<file path="src/rtl/cpu_exc_pkg.sv">
// Shared definitions for the commit-point exception controller:
// Cause.ExcCode values, mem_exc bit positions, FSM states, handler vector.
package cpu_exc_pkg;

  // Cause.ExcCode values
  localparam logic [4:0] EXC_INT  = 5'd0;
  localparam logic [4:0] EXC_ADEL = 5'd4;
  localparam logic [4:0] EXC_ADES = 5'd5;
  localparam logic [4:0] EXC_SYS  = 5'd8;
  localparam logic [4:0] EXC_BP   = 5'd9;
  localparam logic [4:0] EXC_RI   = 5'd10;
  localparam logic [4:0] EXC_OV   = 5'd12;

  // Bit positions inside mem_exc
  localparam int unsigned EXB_ADEL_IF = 0;
  localparam int unsigned EXB_RI      = 1;
  localparam int unsigned EXB_OV      = 2;
  localparam int unsigned EXB_SYS     = 3;
  localparam int unsigned EXB_BP      = 4;
  localparam int unsigned EXB_ADEL_LD = 5;
  localparam int unsigned EXB_ADES    = 6;

  localparam logic [31:0] EXC_VECTOR_DEFAULT = 32'hBFC00380;

  // Recovery sequencer states; encodings match the legacy design
  typedef enum logic [1:0] {
    ST_IDLE     = 2'd0,
    ST_DRAIN    = 2'd1,
    ST_FLUSH    = 2'd2,
    ST_REDIRECT = 2'd3
  } state_t;

  // Source of the BadVaddr value written on an exception
  typedef enum logic [1:0] {
    BADV_KEEP  = 2'd0,
    BADV_PC    = 2'd1,
    BADV_DADDR = 2'd2
  } badv_sel_t;

endpackage

</file>
<file path="src/rtl/exc_prio_enc.sv">
// Priority encoder: picks the single highest-priority event for the MEM
// instruction. Interrupts first, then exceptions in pipeline order, eret last.
module exc_prio_enc
  import cpu_exc_pkg::*;
(
  input  logic       int_req,
  input  logic [6:0] exc,
  input  logic       eret,
  output logic       take,
  output logic       ret,
  output logic [4:0] code,
  output badv_sel_t  bsel
);

  // Fixed-priority selection; any exception masks eret
  always_comb begin
    take = 1'b0;
    ret  = 1'b0;
    code = '0;
    bsel = BADV_KEEP;
    if (int_req) begin
      take = 1'b1;
      code = EXC_INT;
    end else if (exc[EXB_ADEL_IF]) begin
      take = 1'b1;
      code = EXC_ADEL;
      bsel = BADV_PC;
    end else if (exc[EXB_RI]) begin
      take = 1'b1;
      code = EXC_RI;
    end else if (exc[EXB_OV]) begin
      take = 1'b1;
      code = EXC_OV;
    end else if (exc[EXB_SYS]) begin
      take = 1'b1;
      code = EXC_SYS;
    end else if (exc[EXB_BP]) begin
      take = 1'b1;
      code = EXC_BP;
    end else if (exc[EXB_ADEL_LD]) begin
      take = 1'b1;
      code = EXC_ADEL;
      bsel = BADV_DADDR;
    end else if (exc[EXB_ADES]) begin
      take = 1'b1;
      code = EXC_ADES;
      bsel = BADV_DADDR;
    end else if (eret) begin
      ret = 1'b1;
    end
  end

endmodule

</file>
<file path="src/rtl/exc_ctrl.sv">
// Commit-point exception/interrupt controller. Detects one event at MEM,
// strobes CP0, then drains memory, flushes the pipeline and redirects fetch.
module exc_ctrl
  import cpu_exc_pkg::*;
#(
  parameter logic [31:0] EXC_VECTOR   = EXC_VECTOR_DEFAULT,
  parameter int unsigned FLUSH_CYCLES = 2
) (
  input  logic        clk,
  input  logic        rstn,
  input  logic        mem_valid,
  input  logic [31:0] mem_pc,
  input  logic        mem_bd,
  input  logic [6:0]  mem_exc,
  input  logic        mem_eret,
  input  logic [31:0] mem_daddr,
  input  logic        mem_busy,
  input  logic        cp0_int,
  input  logic        cp0_exl,
  input  logic [31:0] cp0_epc,
  input  logic [31:0] cp0_badvaddr,
  output logic        exc_take,
  output logic        exc_return,
  output logic [4:0]  exc_code,
  output logic [31:0] exc_epc,
  output logic        exc_bd,
  output logic [31:0] exc_badvaddr,
  output logic        flush,
  output logic        stall_if,
  output logic        redirect_valid,
  output logic [31:0] redirect_pc,
  input  logic        redirect_ready
);

  localparam int unsigned CW = (FLUSH_CYCLES > 1) ? $clog2(FLUSH_CYCLES) : 1;

  state_t        state;
  logic [CW-1:0] cnt;
  logic [CW-1:0] cnt_load;
  logic [31:0]   target;

  logic          detect;
  logic          enc_take;
  logic          enc_ret;
  logic [4:0]    enc_code;
  badv_sel_t     enc_bsel;
  logic          event_hit;

  assign cnt_load = CW'(FLUSH_CYCLES - 1);

  exc_prio_enc u_prio (
    .int_req (cp0_int & ~cp0_exl),
    .exc     (mem_exc),
    .eret    (mem_eret),
    .take    (enc_take),
    .ret     (enc_ret),
    .code    (enc_code),
    .bsel    (enc_bsel)
  );

  // Detection is gated by rstn so every output reads 0 while reset is held
  assign detect    = rstn && (state == ST_IDLE) && mem_valid;
  assign event_hit = exc_take || exc_return;

  // CP0 update strobes and the values written on an exception
  always_comb begin
    exc_take     = detect & enc_take;
    exc_return   = detect & enc_ret;
    exc_code     = '0;
    exc_epc      = '0;
    exc_bd       = 1'b0;
    exc_badvaddr = '0;
    if (exc_take) begin
      exc_code = enc_code;
      exc_bd   = mem_bd;
      exc_epc  = mem_bd ? (mem_pc - 32'd4) : mem_pc;
      unique case (enc_bsel)
        BADV_PC:    exc_badvaddr = mem_pc;
        BADV_DADDR: exc_badvaddr = mem_daddr;
        default:    exc_badvaddr = cp0_badvaddr;
      endcase
    end
  end

  // Pipeline control derived from the current recovery phase
  always_comb begin
    flush          = 1'b0;
    stall_if       = 1'b0;
    redirect_valid = 1'b0;
    redirect_pc    = '0;
    unique case (state)
      ST_IDLE: begin
        flush    = event_hit;
        stall_if = event_hit;
      end
      ST_DRAIN, ST_FLUSH: begin
        flush    = 1'b1;
        stall_if = 1'b1;
      end
      ST_REDIRECT: begin
        stall_if       = 1'b1;
        redirect_valid = 1'b1;
        redirect_pc    = target;
      end
      default: ;
    endcase
  end

  // Recovery sequencer, flush counter and latched redirect target
  always_ff @(posedge clk) begin
    if (!rstn) begin
      state  <= ST_IDLE;
      cnt    <= '0;
      target <= '0;
    end else begin
      unique case (state)
        ST_IDLE: begin
          if (event_hit) begin
            target <= exc_take ? EXC_VECTOR : cp0_epc;
            cnt    <= cnt_load;
            state  <= mem_busy ? ST_DRAIN : ST_FLUSH;
          end
        end
        ST_DRAIN: begin
          if (!mem_busy) begin
            cnt   <= cnt_load;
            state <= ST_FLUSH;
          end
        end
        ST_FLUSH: begin
          if (cnt == '0) state <= ST_REDIRECT;
          else           cnt   <= cnt - 1'b1;
        end
        ST_REDIRECT: begin
          if (redirect_ready) state <= ST_IDLE;
        end
        default: state <= ST_IDLE;
      endcase
    end
  end

endmodule

</file>
<file path="config.mk">
export PLATFORM = asap7
export DESIGN_NAME = exc_ctrl
export DESIGN_NICKNAME = d
export VERILOG_FILES = /design/src/rtl/cpu_exc_pkg.sv /design/src/rtl/exc_prio_enc.sv /design/src/rtl/exc_ctrl.sv
export SDC_FILE = /design/constraint.sdc
export NUM_CORES = 1
export LEC_CHECK = 0
export ABC_CLOCK_PERIOD_IN_PS = 580
export BUFFER_PORTS_ARGS = -buffer_cell BUFx2_ASAP7_75t_R
export CORE_ASPECT_RATIO = 0.7
export CORE_MARGIN = 1.5
export CORE_UTILIZATION = 49
export CORNER = TC
export CTS_CLUSTER_DIAMETER = 40
export DETAILED_ROUTE_END_ITERATION = 16
export GPL_TIMING_DRIVEN = 0
export PLACE_DENSITY = 0.95
export REMOVE_ABC_BUFFERS = 1
export SETUP_SLACK_MARGIN = 50.0
export SLEW_MARGIN = 20
export SYNTH_ARGS = -nofsm -noshare
export SYNTH_HDL_FRONTEND = slang
export SYNTH_SLANG_ARGS = --single-unit
</file>
<file path="constraint.sdc">
# times in ps, capacitances in fF
create_clock -name clk -period 580 [get_ports clk]
set_input_delay 29 -clock clk [delete_from_list [all_inputs] [get_ports clk]]
set_output_delay 29 -clock clk [all_outputs]
set_load 1 [all_outputs]
</file>
==> qor.json, run 1 <==
{
  "run_status": {
    "outcome": "finished, final reports clean"
  },
  "floorplan": {
    "dieHeight_um": 11.6,
    "dieArea_um2": 176,
    "start_util_pct": 50.4,
    "fp-row-count": 31,
    "die-width_um": 15.2,
    "core_region_area_um2": 102,
    "ioPinCount": 251
  },
  "sta": {
    "finalCriticalPeriod_ps": 467,
    "report.final.hold_viol_count": 0,
    "grt_setup_unrepaired": "no",
    "final.setup_skew_ps": 3.22,
    "layout_worst_path_cycle_share_pct": 80.6,
    "relSlewSlack_pct": 35.6,
    "slew_viol_final": 0,
    "finalSetupViolations": 0,
    "max_clock_freq_mhz": 2140,
    "worstMarginPinSlew_ps": 206
  },
  "final_layout": {
    "drive_above_1_share_pct": 59.1,
    "finalInstanceArea_um2": 71.2,
    "finalNonFillerCells": 757,
    "final_core_util_pct": 69.7,
    "final_nets": 838,
    "area_delta_synth_final_pct": 38.3,
    "diodes": 0
  },
  "min_path": {
    "worst_hold_path.num_cells": 2,
    "holdCritStartpoint": "cp0_epc[6]",
    "hold_class": "in -> reg",
    "timing.hold.worst_endpoint": "target[6]"
  },
  "flow_run": {
    "maxCapViolCount": 0
  },
  "worst_setup_path": {
    "worst_ep_required_time_ps": 551,
    "timing.setup.critical_path_class": "reg -> out",
    "crit_fanout": 18,
    "worst-r2r-cell-count": 6,
    "critical_path.endpoint_type": "output pin",
    "r2r_setup_slack_ps": 178,
    "r2r-end": "target[12]",
    "startpoint_type": "flip-flop",
    "reg2reg_from": "state[0]",
    "worstPathArrival_ps": 438
  },
  "synthesis": {
    "synthMostInstantiatedCell": "AND2x2_ASAP7_75t_R",
    "area_leader_netlist": "DFFHQNx1_ASAP7_75t_R",
    "yosys.area.top_type_share_pct": 19.8,
    "yosys_warnings": 1,
    "synth.top_cells.by_area": "DFFHQNx1_ASAP7_75t_R 20%, AND2x2_ASAP7_75t_R 11%, AO32x1_ASAP7_75t_R 7.3%",
    "ys_top_cells_by_count": "64 x AND2x2_ASAP7_75t_R, 40 x BUFx2_ASAP7_75t_R, 37 x INVx1_ASAP7_75t_R, 35 x DFFHQNx1_ASAP7_75t_R, 34 x AO21x1_ASAP7_75t_R",
    "synthCells": 468,
    "synth.cell_area_um2": 51.5,
    "synth-seq-area-share_pct": 19.8,
    "synth_flop_cell": "DFFHQNx1_ASAP7_75t_R",
    "yosys.cell_types.count": 33,
    "postSynthRegisterBits": 35,
    "postSynth.asyncResetShare_pct": 0,
    "post_synth.cell_area_avg_um2": 0.110
  },
  "global_route": {
    "grt_first_pass_wirelength_mm": 2.66,
    "first_global_vias": 5254,
    "grt_util_all_layers_pct": 11.5,
    "grt-ovfl-total": 0,
    "grt_start_max_net_pins": 34
  },
  "pwr": {
    "leakagePower_nw": 67.8,
    "power.density_cell_area_nw_per_um2": 3460,
    "irDropWorstVdd_v": 0.00168,
    "post-layout-total-power_w": 0.000246
  },
  "route": {
    "vias_per_cell": 7.31,
    "number_of_vias_after_detailed_routing": 5536,
    "drt-initial-drc-count": 127,
    "drtAntennaViolNets": 0,
    "finalWirelength_mm": 1.76,
    "route.detailed.wl_per_inst_um": 2.32,
    "detail_route.first_pass.iterations": 4,
    "drcViolationCount": 0
  },
  "clocking": {
    "cts_tree": "built",
    "cts.root.buffer_cell": "BUFx4_ASAP7_75t_R",
    "cts.clk_slew.worst_paths_ps": 24,
    "cts.sink_count": 35,
    "ctsHtreeMaxLevel": 2,
    "clock_tree_buffer_depth": 2,
    "total_clock_buffers_created_by_cts": 5,
    "worst_skew_pair.late_latency_ps": 56
  },
  "place": {
    "port-buffer-count": 249,
    "routabilityCongestion": 0.598,
    "detailed_place_hpwl_mm": 1.46,
    "dp_cell_count": 747,
    "place_area_um2": 69.8
  }
}
cell usage in the layout (no fill, tap or decap), types with 2 or more instances in the layout:
master / Yosys / final
XNOR2x1_ASAP7_75t_R: 2 / 2
AO32x1_ASAP7_75t_R: 32 / 32
OR4x2_ASAP7_75t_R: 3 / 3
NAND2x1_ASAP7_75t_R: 23 / 23
XOR2x2_ASAP7_75t_R: 2 / 2
BUFx6f_ASAP7_75t_R: 2 / 12
AOI21x1_ASAP7_75t_R: 6 / 6
OAI21x1_ASAP7_75t_R: 4 / 4
INVx1_ASAP7_75t_R: 37 / 37
OR5x1_ASAP7_75t_R: 3 / 3
XNOR2x2_ASAP7_75t_R: 10 / 10
NOR2x1_ASAP7_75t_R: 23 / 23
NOR3x1_ASAP7_75t_R: 7 / 7
BUFx4f_ASAP7_75t_R: 0 / 3
AND4x1_ASAP7_75t_R: 6 / 6
OR2x2_ASAP7_75t_R: 7 / 7
OA211x2_ASAP7_75t_R: 23 / 23
BUFx4_ASAP7_75t_R: 0 / 5
AO21x1_ASAP7_75t_R: 34 / 34
OA31x2_ASAP7_75t_R: 5 / 5
AND3x1_ASAP7_75t_R: 28 / 28
BUFx2_ASAP7_75t_R: 40 / 251
OA21x2_ASAP7_75t_R: 22 / 22
AOI221x1_ASAP7_75t_R: 3 / 3
AND2x2_ASAP7_75t_R: 64 / 64
AND5x1_ASAP7_75t_R: 3 / 3
OR4x1_ASAP7_75t_R: 12 / 12
DFFHQNx1_ASAP7_75t_R: 35 / 35
OR3x1_ASAP7_75t_R: 23 / 23
where the power goes:
part | switching (W) | internal [W] | total [W]
registers | 0.00000404 | 0.0000813 | 0.0000853
clock network | 0.0000267 | 0.0000369 | 0.0000636
logic | 0.0000437 | 0.0000532 | 0.0000969
total | 0.0000744 | 0.000171 | 0.000246
critical path, cell delays in order, from the launching register on:
cell                  delay (ps)
DFFHQNx1_ASAP7_75t_R          82
AND4x1_ASAP7_75t_R            92
INVx2_ASAP7_75t_R             33
AOI21x1_ASAP7_75t_R           40
BUFx6f_ASAP7_75t_R            34
BUFx6f_ASAP7_75t_R            27
BUFx6f_ASAP7_75t_R            25
OA21x2_ASAP7_75t_R            24
BUFx2_ASAP7_75t_R             19
metal layers:
layer	GRT usage [%]	vias to the layer above	part of all wire, %	routed length, µm
M1	-	2116	-	-
M5	4.23	0	7.3	128
M6	0	0	0	0
M2	22.9	2759	31	551
M3	21.4	532	43	755
M4	8.21	129	18	323
M7	0	-	0	0
how the worst max path moves through the flow:
stage                       to  slack (ps)  startpoint  depth (start not counted)
2_1_floorplan        target[0]         -37     cp0_exl                          5
5_1_grt            exc_epc[21]          97    state[0]                          8
4_1_cts            exc_epc[21]         117    state[0]                          8
6_report           exc_epc[21]         113    state[0]                          8
3_3_place_gp        target[14]        -238     cp0_exl                          6
3_5_place_dp   exc_badvaddr[7]         169  mem_exc[6]                          9
metrics by stage:
stage / hold slack [ps] / setup TNS, ps / worst slack, ps
after floorplan: 30.9 / -743 / -37.1
after global placement: 64.8 / -11383 / -238
after detailed placement: 64.9 / 0 / 169
after CTS: 1.52 / 0 / 117
after global routing: 0.346 / 0 / 97.1
final: 2.55 / 0 / 113
flip-flops by register name, indices dropped and copies added, names as in the netlist:
signal / cells
cnt: 1
target: 32
state: 2
timing repair:
item / CTS / global route
endpoints found under the hold margin: 0 / 2
hold buffers: 0 / 2
setup buffers: 0 / 0
gates resized for setup: 0 / 0
final cells by class:
| type | count | area, µm² |
|---|---|---|
| clock buffers | 7 | 1.06 |
| clock inverters | 1 | 0.102 |
| fillers | 488 | 31.0 |
| inverters | 38 | 1.68 |
| multi-input cells | 348 | 36.0 |
| flip-flops and latches | 35 | 10.2 |
| well taps | 62 | 1.81 |
| tie cells | 1 | 0.0437 |
| repair buffers | 265 | 20.3 |
cells by family after synthesis:
logic type                after synthesis  synth area share (%)
buffers and inverters                  84                  10.2
other                                   1                0.0850
DFF                                    35                  19.8
and+or+nand+nor                       203                  36.7
AOI/OAI and AO/OA                     131                  28.8
xor gates and xnor gates               14                  4.42
No activity file was read; power rests on OpenSTA's default activity.
==> run 2: changes to the inputs <==
Settings changed: ABC_AREA from default to 1, ABC_CLOCK_PERIOD_IN_PS 580 to 380, CORE_UTILIZATION 49 to 43, PLACE_DENSITY 0.95 to 0.86.
Clock period 580 ps to 380 ps, I/O delays scaled along.
==> run 2 against run 1 <==
Net effect:
- sequential share of layout area down 2.3 points
- critical path type unchanged
- setup slack worse by 74 ps
- hold slack worse by 2.1 ps
- total power up 140%
==> qor.json, run 2 <==
{
  "route": {
    "vias_per_cell": 6.76,
    "drt-initial-drc-count": 83,
    "drtAntennaViolNets": 0,
    "route.detailed.wl_per_inst_um": 2.15,
    "detail_route.first_pass.iterations": 3,
    "number_of_vias_after_detailed_routing": 6056,
    "finalWirelength_mm": 1.92,
    "drcViolationCount": 0
  },
  "synthesis": {
    "synth_flop_cell": "DFFHQNx1_ASAP7_75t_R",
    "ys_top_cells_by_count": "96 x NOR2x1_ASAP7_75t_R, 95 x NAND2x1_ASAP7_75t_R, 54 x AOI21x1_ASAP7_75t_R, 51 x INVx1_ASAP7_75t_R, 35 x DFFHQNx1_ASAP7_75t_R",
    "synth.cell_area_um2": 60.2,
    "synthCells": 560,
    "yosys.cell_types.count": 25,
    "synth.top_cells.by_area": "DFFHQNx1_ASAP7_75t_R 17%, NOR2x1_ASAP7_75t_R 14%, NAND2x1_ASAP7_75t_R 14%",
    "synthXorXnorAreaFrac_pct": 0.267,
    "postSynthRegisterBits": 35,
    "synth_simple_gate_area_share_pct": 45.9,
    "yosys.area_share.adder_pct": 0,
    "largest_family_of_logic_cells_by_synthesized_area": "simple AND/OR/NAND/NOR gates",
    "synth_compound_gate_area_share_pct": 27.7,
    "postSynth.asyncResetShare_pct": 0,
    "synthMostInstantiatedCell": "NOR2x1_ASAP7_75t_R",
    "area_leader_netlist": "DFFHQNx1_ASAP7_75t_R",
    "yosys_warnings": 1,
    "synth-seq-area-share_pct": 17.0,
    "yosys.area.top_type_share_pct": 17.0,
    "post_synth.cell_area_avg_um2": 0.107
  },
  "worst_setup_path": {
    "r2r-end": "cnt",
    "crit_fanout": 5,
    "startpoint_type": "flip-flop",
    "worst_ep_required_time_ps": 361,
    "timing.setup.critical_path_class": "reg -> out",
    "r2r_setup_slack_ps": 86,
    "critical_path.endpoint_type": "output pin",
    "worst-r2r-cell-count": 11,
    "reg2reg_from": "state[1]",
    "worstPathArrival_ps": 322
  },
  "place": {
    "placement.setup.worst_slack_ps": -67.8,
    "routabilityCongestion": 0.557,
    "detailed_place_hpwl_mm": 1.53,
    "port-buffer-count": 249
  },
  "sta": {
    "relSlewSlack_pct": 58.9,
    "finalSetupViolations": 0,
    "grt_setup_unrepaired": "yes",
    "layout_worst_path_cycle_share_pct": 89.7,
    "totalNegativeSetupSlack_ps": 0,
    "final.setup_skew_ps": 3.04,
    "worstMarginPinSlew_ps": 132,
    "finalCriticalPeriod_ps": 341,
    "max_clock_freq_mhz": 2930,
    "slew_viol_final": 0,
    "final_critical_path_setup_slack_ps": 39.0,
    "report.final.hold_viol_count": 0
  },
  "clocking": {
    "clock_tree_buffer_depth": 2,
    "cts.sink_count": 35,
    "ctsHtreeMaxLevel": 2,
    "worst_skew_pair.late_latency_ps": 55,
    "cts.root.buffer_cell": "BUFx4_ASAP7_75t_R",
    "total_clock_buffers_created_by_cts": 5,
    "cts.clk_slew.worst_paths_ps": 22,
    "cts_tree": "built"
  },
  "pwr": {
    "irDropWorstVdd_v": 0.00287,
    "power_frac_clock_pct": 13.2,
    "leakagePower_nw": 80.9,
    "power.share.combinational_pct": 60.1,
    "cell_internal_pwr_w": 0.000364,
    "swShare_pct": 38.9,
    "power.density_cell_area_nw_per_um2": 7010,
    "power_frac_seq_pct": 26.7,
    "power.net_switching_w": 0.000231
  },
  "final_layout": {
    "area_delta_synth_final_pct": 41.3,
    "largest_register_ffs": 32,
    "final_cell_mix": "231 x BUFx2_ASAP7_75t_R, 95 x NOR2x1_ASAP7_75t_R, 94 x NAND2x1_ASAP7_75t_R",
    "largest_registers": "target x32, state x2, cnt x1",
    "layout.cells.most_common": "BUFx2_ASAP7_75t_R",
    "registers.top_by_ff_count": "target",
    "diodes": 0,
    "drive_above_1_share_pct": 45.3,
    "final_nets": 967
  },
  "global_route": {
    "grt_first_pass_wirelength_mm": 2.92,
    "grt_start_max_net_pins": 31,
    "grt-ovfl-total": 0,
    "first_global_vias": 5843,
    "grt_util_all_layers_pct": 9.99
  },
  "floorplan": {
    "fp-row-count": 36,
    "dieArea_um2": 221,
    "dieHeight_um": 12.9,
    "die-width_um": 17.1,
    "ioPinCount": 251,
    "core_region_area_um2": 137,
    "start_util_pct": 43.9
  },
  "flow_run": {
    "maxCapViolCount": 0
  },
  "run_status": {
    "outcome": "finished, final reports clean"
  },
  "min_path": {
    "timing.hold.worst_endpoint": "target[10]",
    "worst_hold_path.num_cells": 4,
    "holdCritStartpoint": "cp0_epc[10]",
    "hold_class": "in -> reg"
  }
}
==> run 2: changes by cell type in the layout (fill, tap and decap cells not counted), moves of 37 or more <==
cell and delta:
AOI21x1_ASAP7_75t_R +48, AND2x2_ASAP7_75t_R -38, BUFx3_ASAP7_75t_R +37, NAND2x1_ASAP7_75t_R +71, NOR2x1_ASAP7_75t_R +72
==> run 2: worst max path at each step <==
stage | start | cells past startpoint | to | slack, ps
after floorplan | state[1] | 4 | target[0] | -251
final | state[1] | 10 | exc_epc[20] | 39
after detailed placement | state[1] | 5 | exc_return | -68
after global placement | state[1] | 4 | target[13] | -364
after CTS | state[1] | 10 | exc_epc[20] | 33
after global routing | state[1] | 10 | exc_epc[20] | 31
==> run 2: what timing repair did <==
| action | in CTS | in global routing |
|---|---|---|
| gates cloned | 3 | 1 |
| setup buffers | 17 | 5 |
| hold buffers | 0 | 3 |
| gates resized for setup | 40 | 9 |
| pin swaps | 2 | 1 |
| endpoints found under the setup margin | 126 | 67 |
| hold endpoints to repair | 0 | 3 |
==> run 2: worst max-delay path, cell delays in order (launching register included) <==
cell,delay [ps]
DFFHQNx2_ASAP7_75t_R,61
AND4x2_ASAP7_75t_R,45
OAI21x1_ASAP7_75t_R,17
BUFx3_ASAP7_75t_R,21
BUFx6f_ASAP7_75t_R,17
BUFx12f_ASAP7_75t_R,17
BUFx12f_ASAP7_75t_R,17
BUFx12f_ASAP7_75t_R,17
AOI21x1_ASAP7_75t_R,11
OA21x2_ASAP7_75t_R,22
BUFx3_ASAP7_75t_R,17
==> run 2: kinds of logic after synthesis <==
family | after synthesis
AO/OA/AOI/OAI | 140
XOR/XNOR | 1
other | 1
AND/OR/NAND/NOR | 294
flip-flops | 35
buffers and inverters | 89
==> run 2: power groups by stage <==
stage / registers (W) / clock network [W] / logic, W
global route: 0.000161 / 0.0000822 / 0.000373
floorplan: 0.000166 / 0 / 0.000196
CTS: 0.000159 / 0.0000785 / 0.000347
finish: 0.000159 / 0.0000784 / 0.000358
global placement: 0.000167 / 0 / 0.000293
detailed placement: 0.000167 / 0 / 0.000295
==> run 2: area by class of cell <==
cell class / count / area (µm²)
tap: 72 / 2.10
clock buffer: 7 / 0.831
inverter: 53 / 2.49
timing repair inverter: 1 / 0.0583
sequential: 35 / 10.2
fill: 716 / 52.0
timing repair buffer: 290 / 24.5
multi-input combinational: 436 / 44.7
clock inverter: 1 / 0.0729
tie: 1 / 0.0437
==> run 2: routing by layer <==
metal	part of all wire [%]	GRT usage, %	vias to the layer above	wire length [µm]
M1	-	-	2364	-
M2	36	21.7	3073	694
M3	41	18.0	490	795
M4	15	5.57	127	291
M5	7.3	3.76	2	141
M6	0	0	0	0
M7	0	0	-	0
==> run 2: stage by stage <==
stage	util [%]	power (W)	hold slack [ps]	cells	instance area, µm²
after floorplan	-	0.000362	19.5	524	57.0
final	62.0	0.000595	0.492	896	85.0
after CTS	61.2	0.000585	0.114	887	83.9
after detailed placement	58.1	0.000463	53.1	859	79.6
after global placement	56.4	0.000461	52.5	845	77.3
after global routing	62.0	0.000616	0.121	896	85.0
==> run 3: changes to the inputs <==
==> constraint.sdc (replaced) <==
# times in ps, capacitances in fF
create_clock -name clk -period 380 [get_ports clk]
set_input_delay 114 -clock clk [delete_from_list [all_inputs] [get_ports clk]]
set_output_delay 114 -clock clk [all_outputs]
set_load 1 [all_outputs]
==> run 3 against run 2 <==
Net effect:
- the flow now finishes with violations (setup timing)
- setup slack worse by 100 ps
- clock skew is 0.35 ps lower
- combinational power grew 34%
- critical path depth rose by 1
- total power is 21% higher
- utilization up 14 points
- global-route usage rose by 1.9 points
- routed wire length rose by 27%
- sequential cell count stayed put
- count of clock-buffer cells in the layout unchanged
- non-clock buffer count grew 77
==> qor.json, run 3 (synthesized netlist as in run 2, its figures left out) <==
{
  "worst_setup_path": {
    "worst-r2r-cell-count": 12,
    "critical_path.endpoint_type": "output pin",
    "worstPathArrival_ps": 329,
    "crit_fanout": 5,
    "startpoint_type": "input pin",
    "timing.setup.critical_path_class": "in -> out",
    "crit_path_end": "exc_epc[20]",
    "r2r_setup_slack_ps": 56,
    "worst_setup_path_startpoint": "mem_exc[4]",
    "r2r-end": "state[1]",
    "reg2reg_from": "state[1]",
    "worst_ep_required_time_ps": 266
  },
  "clocking": {
    "total_clock_buffers_created_by_cts": 5,
    "cts.root.buffer_cell": "BUFx4_ASAP7_75t_R",
    "cts.sink_count": 35,
    "worst_skew_pair.late_latency_ps": 55,
    "ctsHtreeMaxLevel": 2,
    "clock_tree_buffer_depth": 2,
    "cts_tree": "built",
    "cts.clk_slew.worst_paths_ps": 22
  },
  "route": {
    "wl_m3_mm": 1.16,
    "wirelength_m2_um": 760,
    "drcViolationCount": 0,
    "m4_length_um": 346,
    "finalWirelength_mm": 2.44,
    "vias_per_cell": 6.96,
    "drtAntennaViolNets": 0,
    "route.detailed.wl_per_inst_um": 2.49,
    "number_of_vias_after_detailed_routing": 6818,
    "drt-initial-drc-count": 72,
    "detail_route.first_pass.iterations": 3
  },
  "run_status": {
    "outcome": "finished, violations left",
    "violations_in_the_final_reports": "setup timing"
  },
  "final_layout": {
    "layout.cells.most_common": "BUFx3_ASAP7_75t_R",
    "largest_register_ffs": 32,
    "area_delta_synth_final_pct": 73.2,
    "diodes": 0,
    "registers.top_by_ff_count": "target",
    "final_cell_mix": "162 x BUFx3_ASAP7_75t_R, 123 x BUFx2_ASAP7_75t_R, 68 x NAND2x1_ASAP7_75t_R",
    "fill_cells": 548,
    "final_core_util_pct": 76.0,
    "drive_above_1_share_pct": 57.7,
    "seqCellArea_um2": 10.2,
    "final_nets": 1050,
    "largest_registers": "target x32, state x2, cnt x1",
    "multiInputGateArea_um2": 49.4
  },
  "global_route": {
    "grtUsagem2_pct": 23.3,
    "first_global_vias": 6380,
    "grt-ovfl-total": 0,
    "grt_util_all_layers_pct": 11.9,
    "grt_start_max_net_pins": 22,
    "grtUsagem3_pct": 23.8,
    "global_route.usage.m4_pct": 6.26,
    "grt_first_pass_wirelength_mm": 3.39,
    "grt_most_used_layer": "M3"
  },
  "floorplan": {
    "fp-row-count": 36,
    "ioPinCount": 251,
    "core_region_area_um2": 137,
    "die-width_um": 17.1,
    "dieHeight_um": 12.9,
    "dieArea_um2": 221,
    "start_util_pct": 43.9
  },
  "place": {
    "detailed_place_hpwl_mm": 1.53,
    "routabilityCongestion": 0.557,
    "port-buffer-count": 249,
    "placement.setup.worst_slack_ps": -246
  },
  "pwr": {
    "irDropWorstVdd_v": 0.00316,
    "leakagePower_nw": 120,
    "power.density_cell_area_nw_per_um2": 6920,
    "post-layout-total-power_w": 0.000721
  },
  "sta": {
    "grt_setup_unrepaired": "yes",
    "max_clock_freq_mhz": 2260,
    "slew_viol_final": 0,
    "layout_worst_path_cycle_share_pct": 117,
    "final.setup_skew_ps": 2.69,
    "final_critical_path_setup_slack_ps": -63.1,
    "relSlewSlack_pct": 76.5,
    "worstMarginPinSlew_ps": 75.4,
    "finalCriticalPeriod_ps": 443,
    "report.final.hold_viol_count": 0,
    "finalSetupViolations": 73
  },
  "min_path": {
    "hold_class": "reg -> reg"
  },
  "flow_run": {
    "maxCapViolCount": 0
  }
}
==> run 3: routing by layer <==
layer,vias up,part of all wire (%)
M7,-,0
M6,0,0
M5,6,6.9
M4,144,14
M3,608,48
M2,3533,31
M1,2527,-
==> run 3: worst max-delay path, stage by stage <==
cell	delay (ps)
BUFx2_ASAP7_75t_R	18
NOR2x1_ASAP7_75t_R	22
NAND2x1_ASAP7_75t_R	20
OAI21x1_ASAP7_75t_R	17
BUFx6f_ASAP7_75t_R	24
BUFx12f_ASAP7_75t_R	18
BUFx12f_ASAP7_75t_R	17
BUFx12f_ASAP7_75t_R	18
AOI21x1_ASAP7_75t_R	15
OA21x2_ASAP7_75t_R	23
BUFx3_ASAP7_75t_R	17
==> run 3: area by class of cell <==
| cell class | count | area share [%] |
|---|---|---|
| Tap cell | 72 | 2.02 |
| Timing Repair Buffer | 367 | 36.5 |
| Clock buffer | 7 | 0.798 |
| Tie cell | 1 | 0.0420 |
| Multi-Input combinational cell | 436 | 47.4 |
| Sequential cell | 35 | 9.81 |
| Inverter | 53 | 2.66 |
| Timing Repair inverter | 7 | 0.742 |
| Clock inverter | 1 | 0.0700 |
==> run 3: timing repair <==
action	4_1_cts	5_1_grt
hold buffers	0	0
cloned	11	3
gates resized for setup	245	101
endpoints found under the setup margin	141	106
setup buffers	63	35
pin swaps	58	33
==> run 3: worst min-delay path by stage <==
stage	start	to	slack, ps	cells after the start
CTS	cnt	cnt	53	1
floorplan	cnt	cnt	51	1
global placement	cnt	cnt	53	1
detailed placement	cnt	cnt	53	1
global route	cnt	cnt	55	1
finish	cnt	cnt	53	1
==> run 3: metrics by stage <==
stage          cells  cell area, µm²  hold slack (ps)  TNS, ps
2_1_floorplan    524            57.0             50.9   -28238
3_3_place_gp     845            77.3             52.5   -44577
3_5_place_dp     859            79.6             53.1   -17908
4_1_cts          941            97.0             52.9    -3574
5_1_grt          979             104             54.6    -4122
6_report         979             104             53.5    -3676
==> run 3: report_power, final <==
part           leakage [nW]  internal (W)  switching [W]
logic                   111      0.000250       0.000229
registers              7.88      0.000150      0.0000124
clock network          1.12     0.0000406      0.0000392
total                   120      0.000440       0.000281
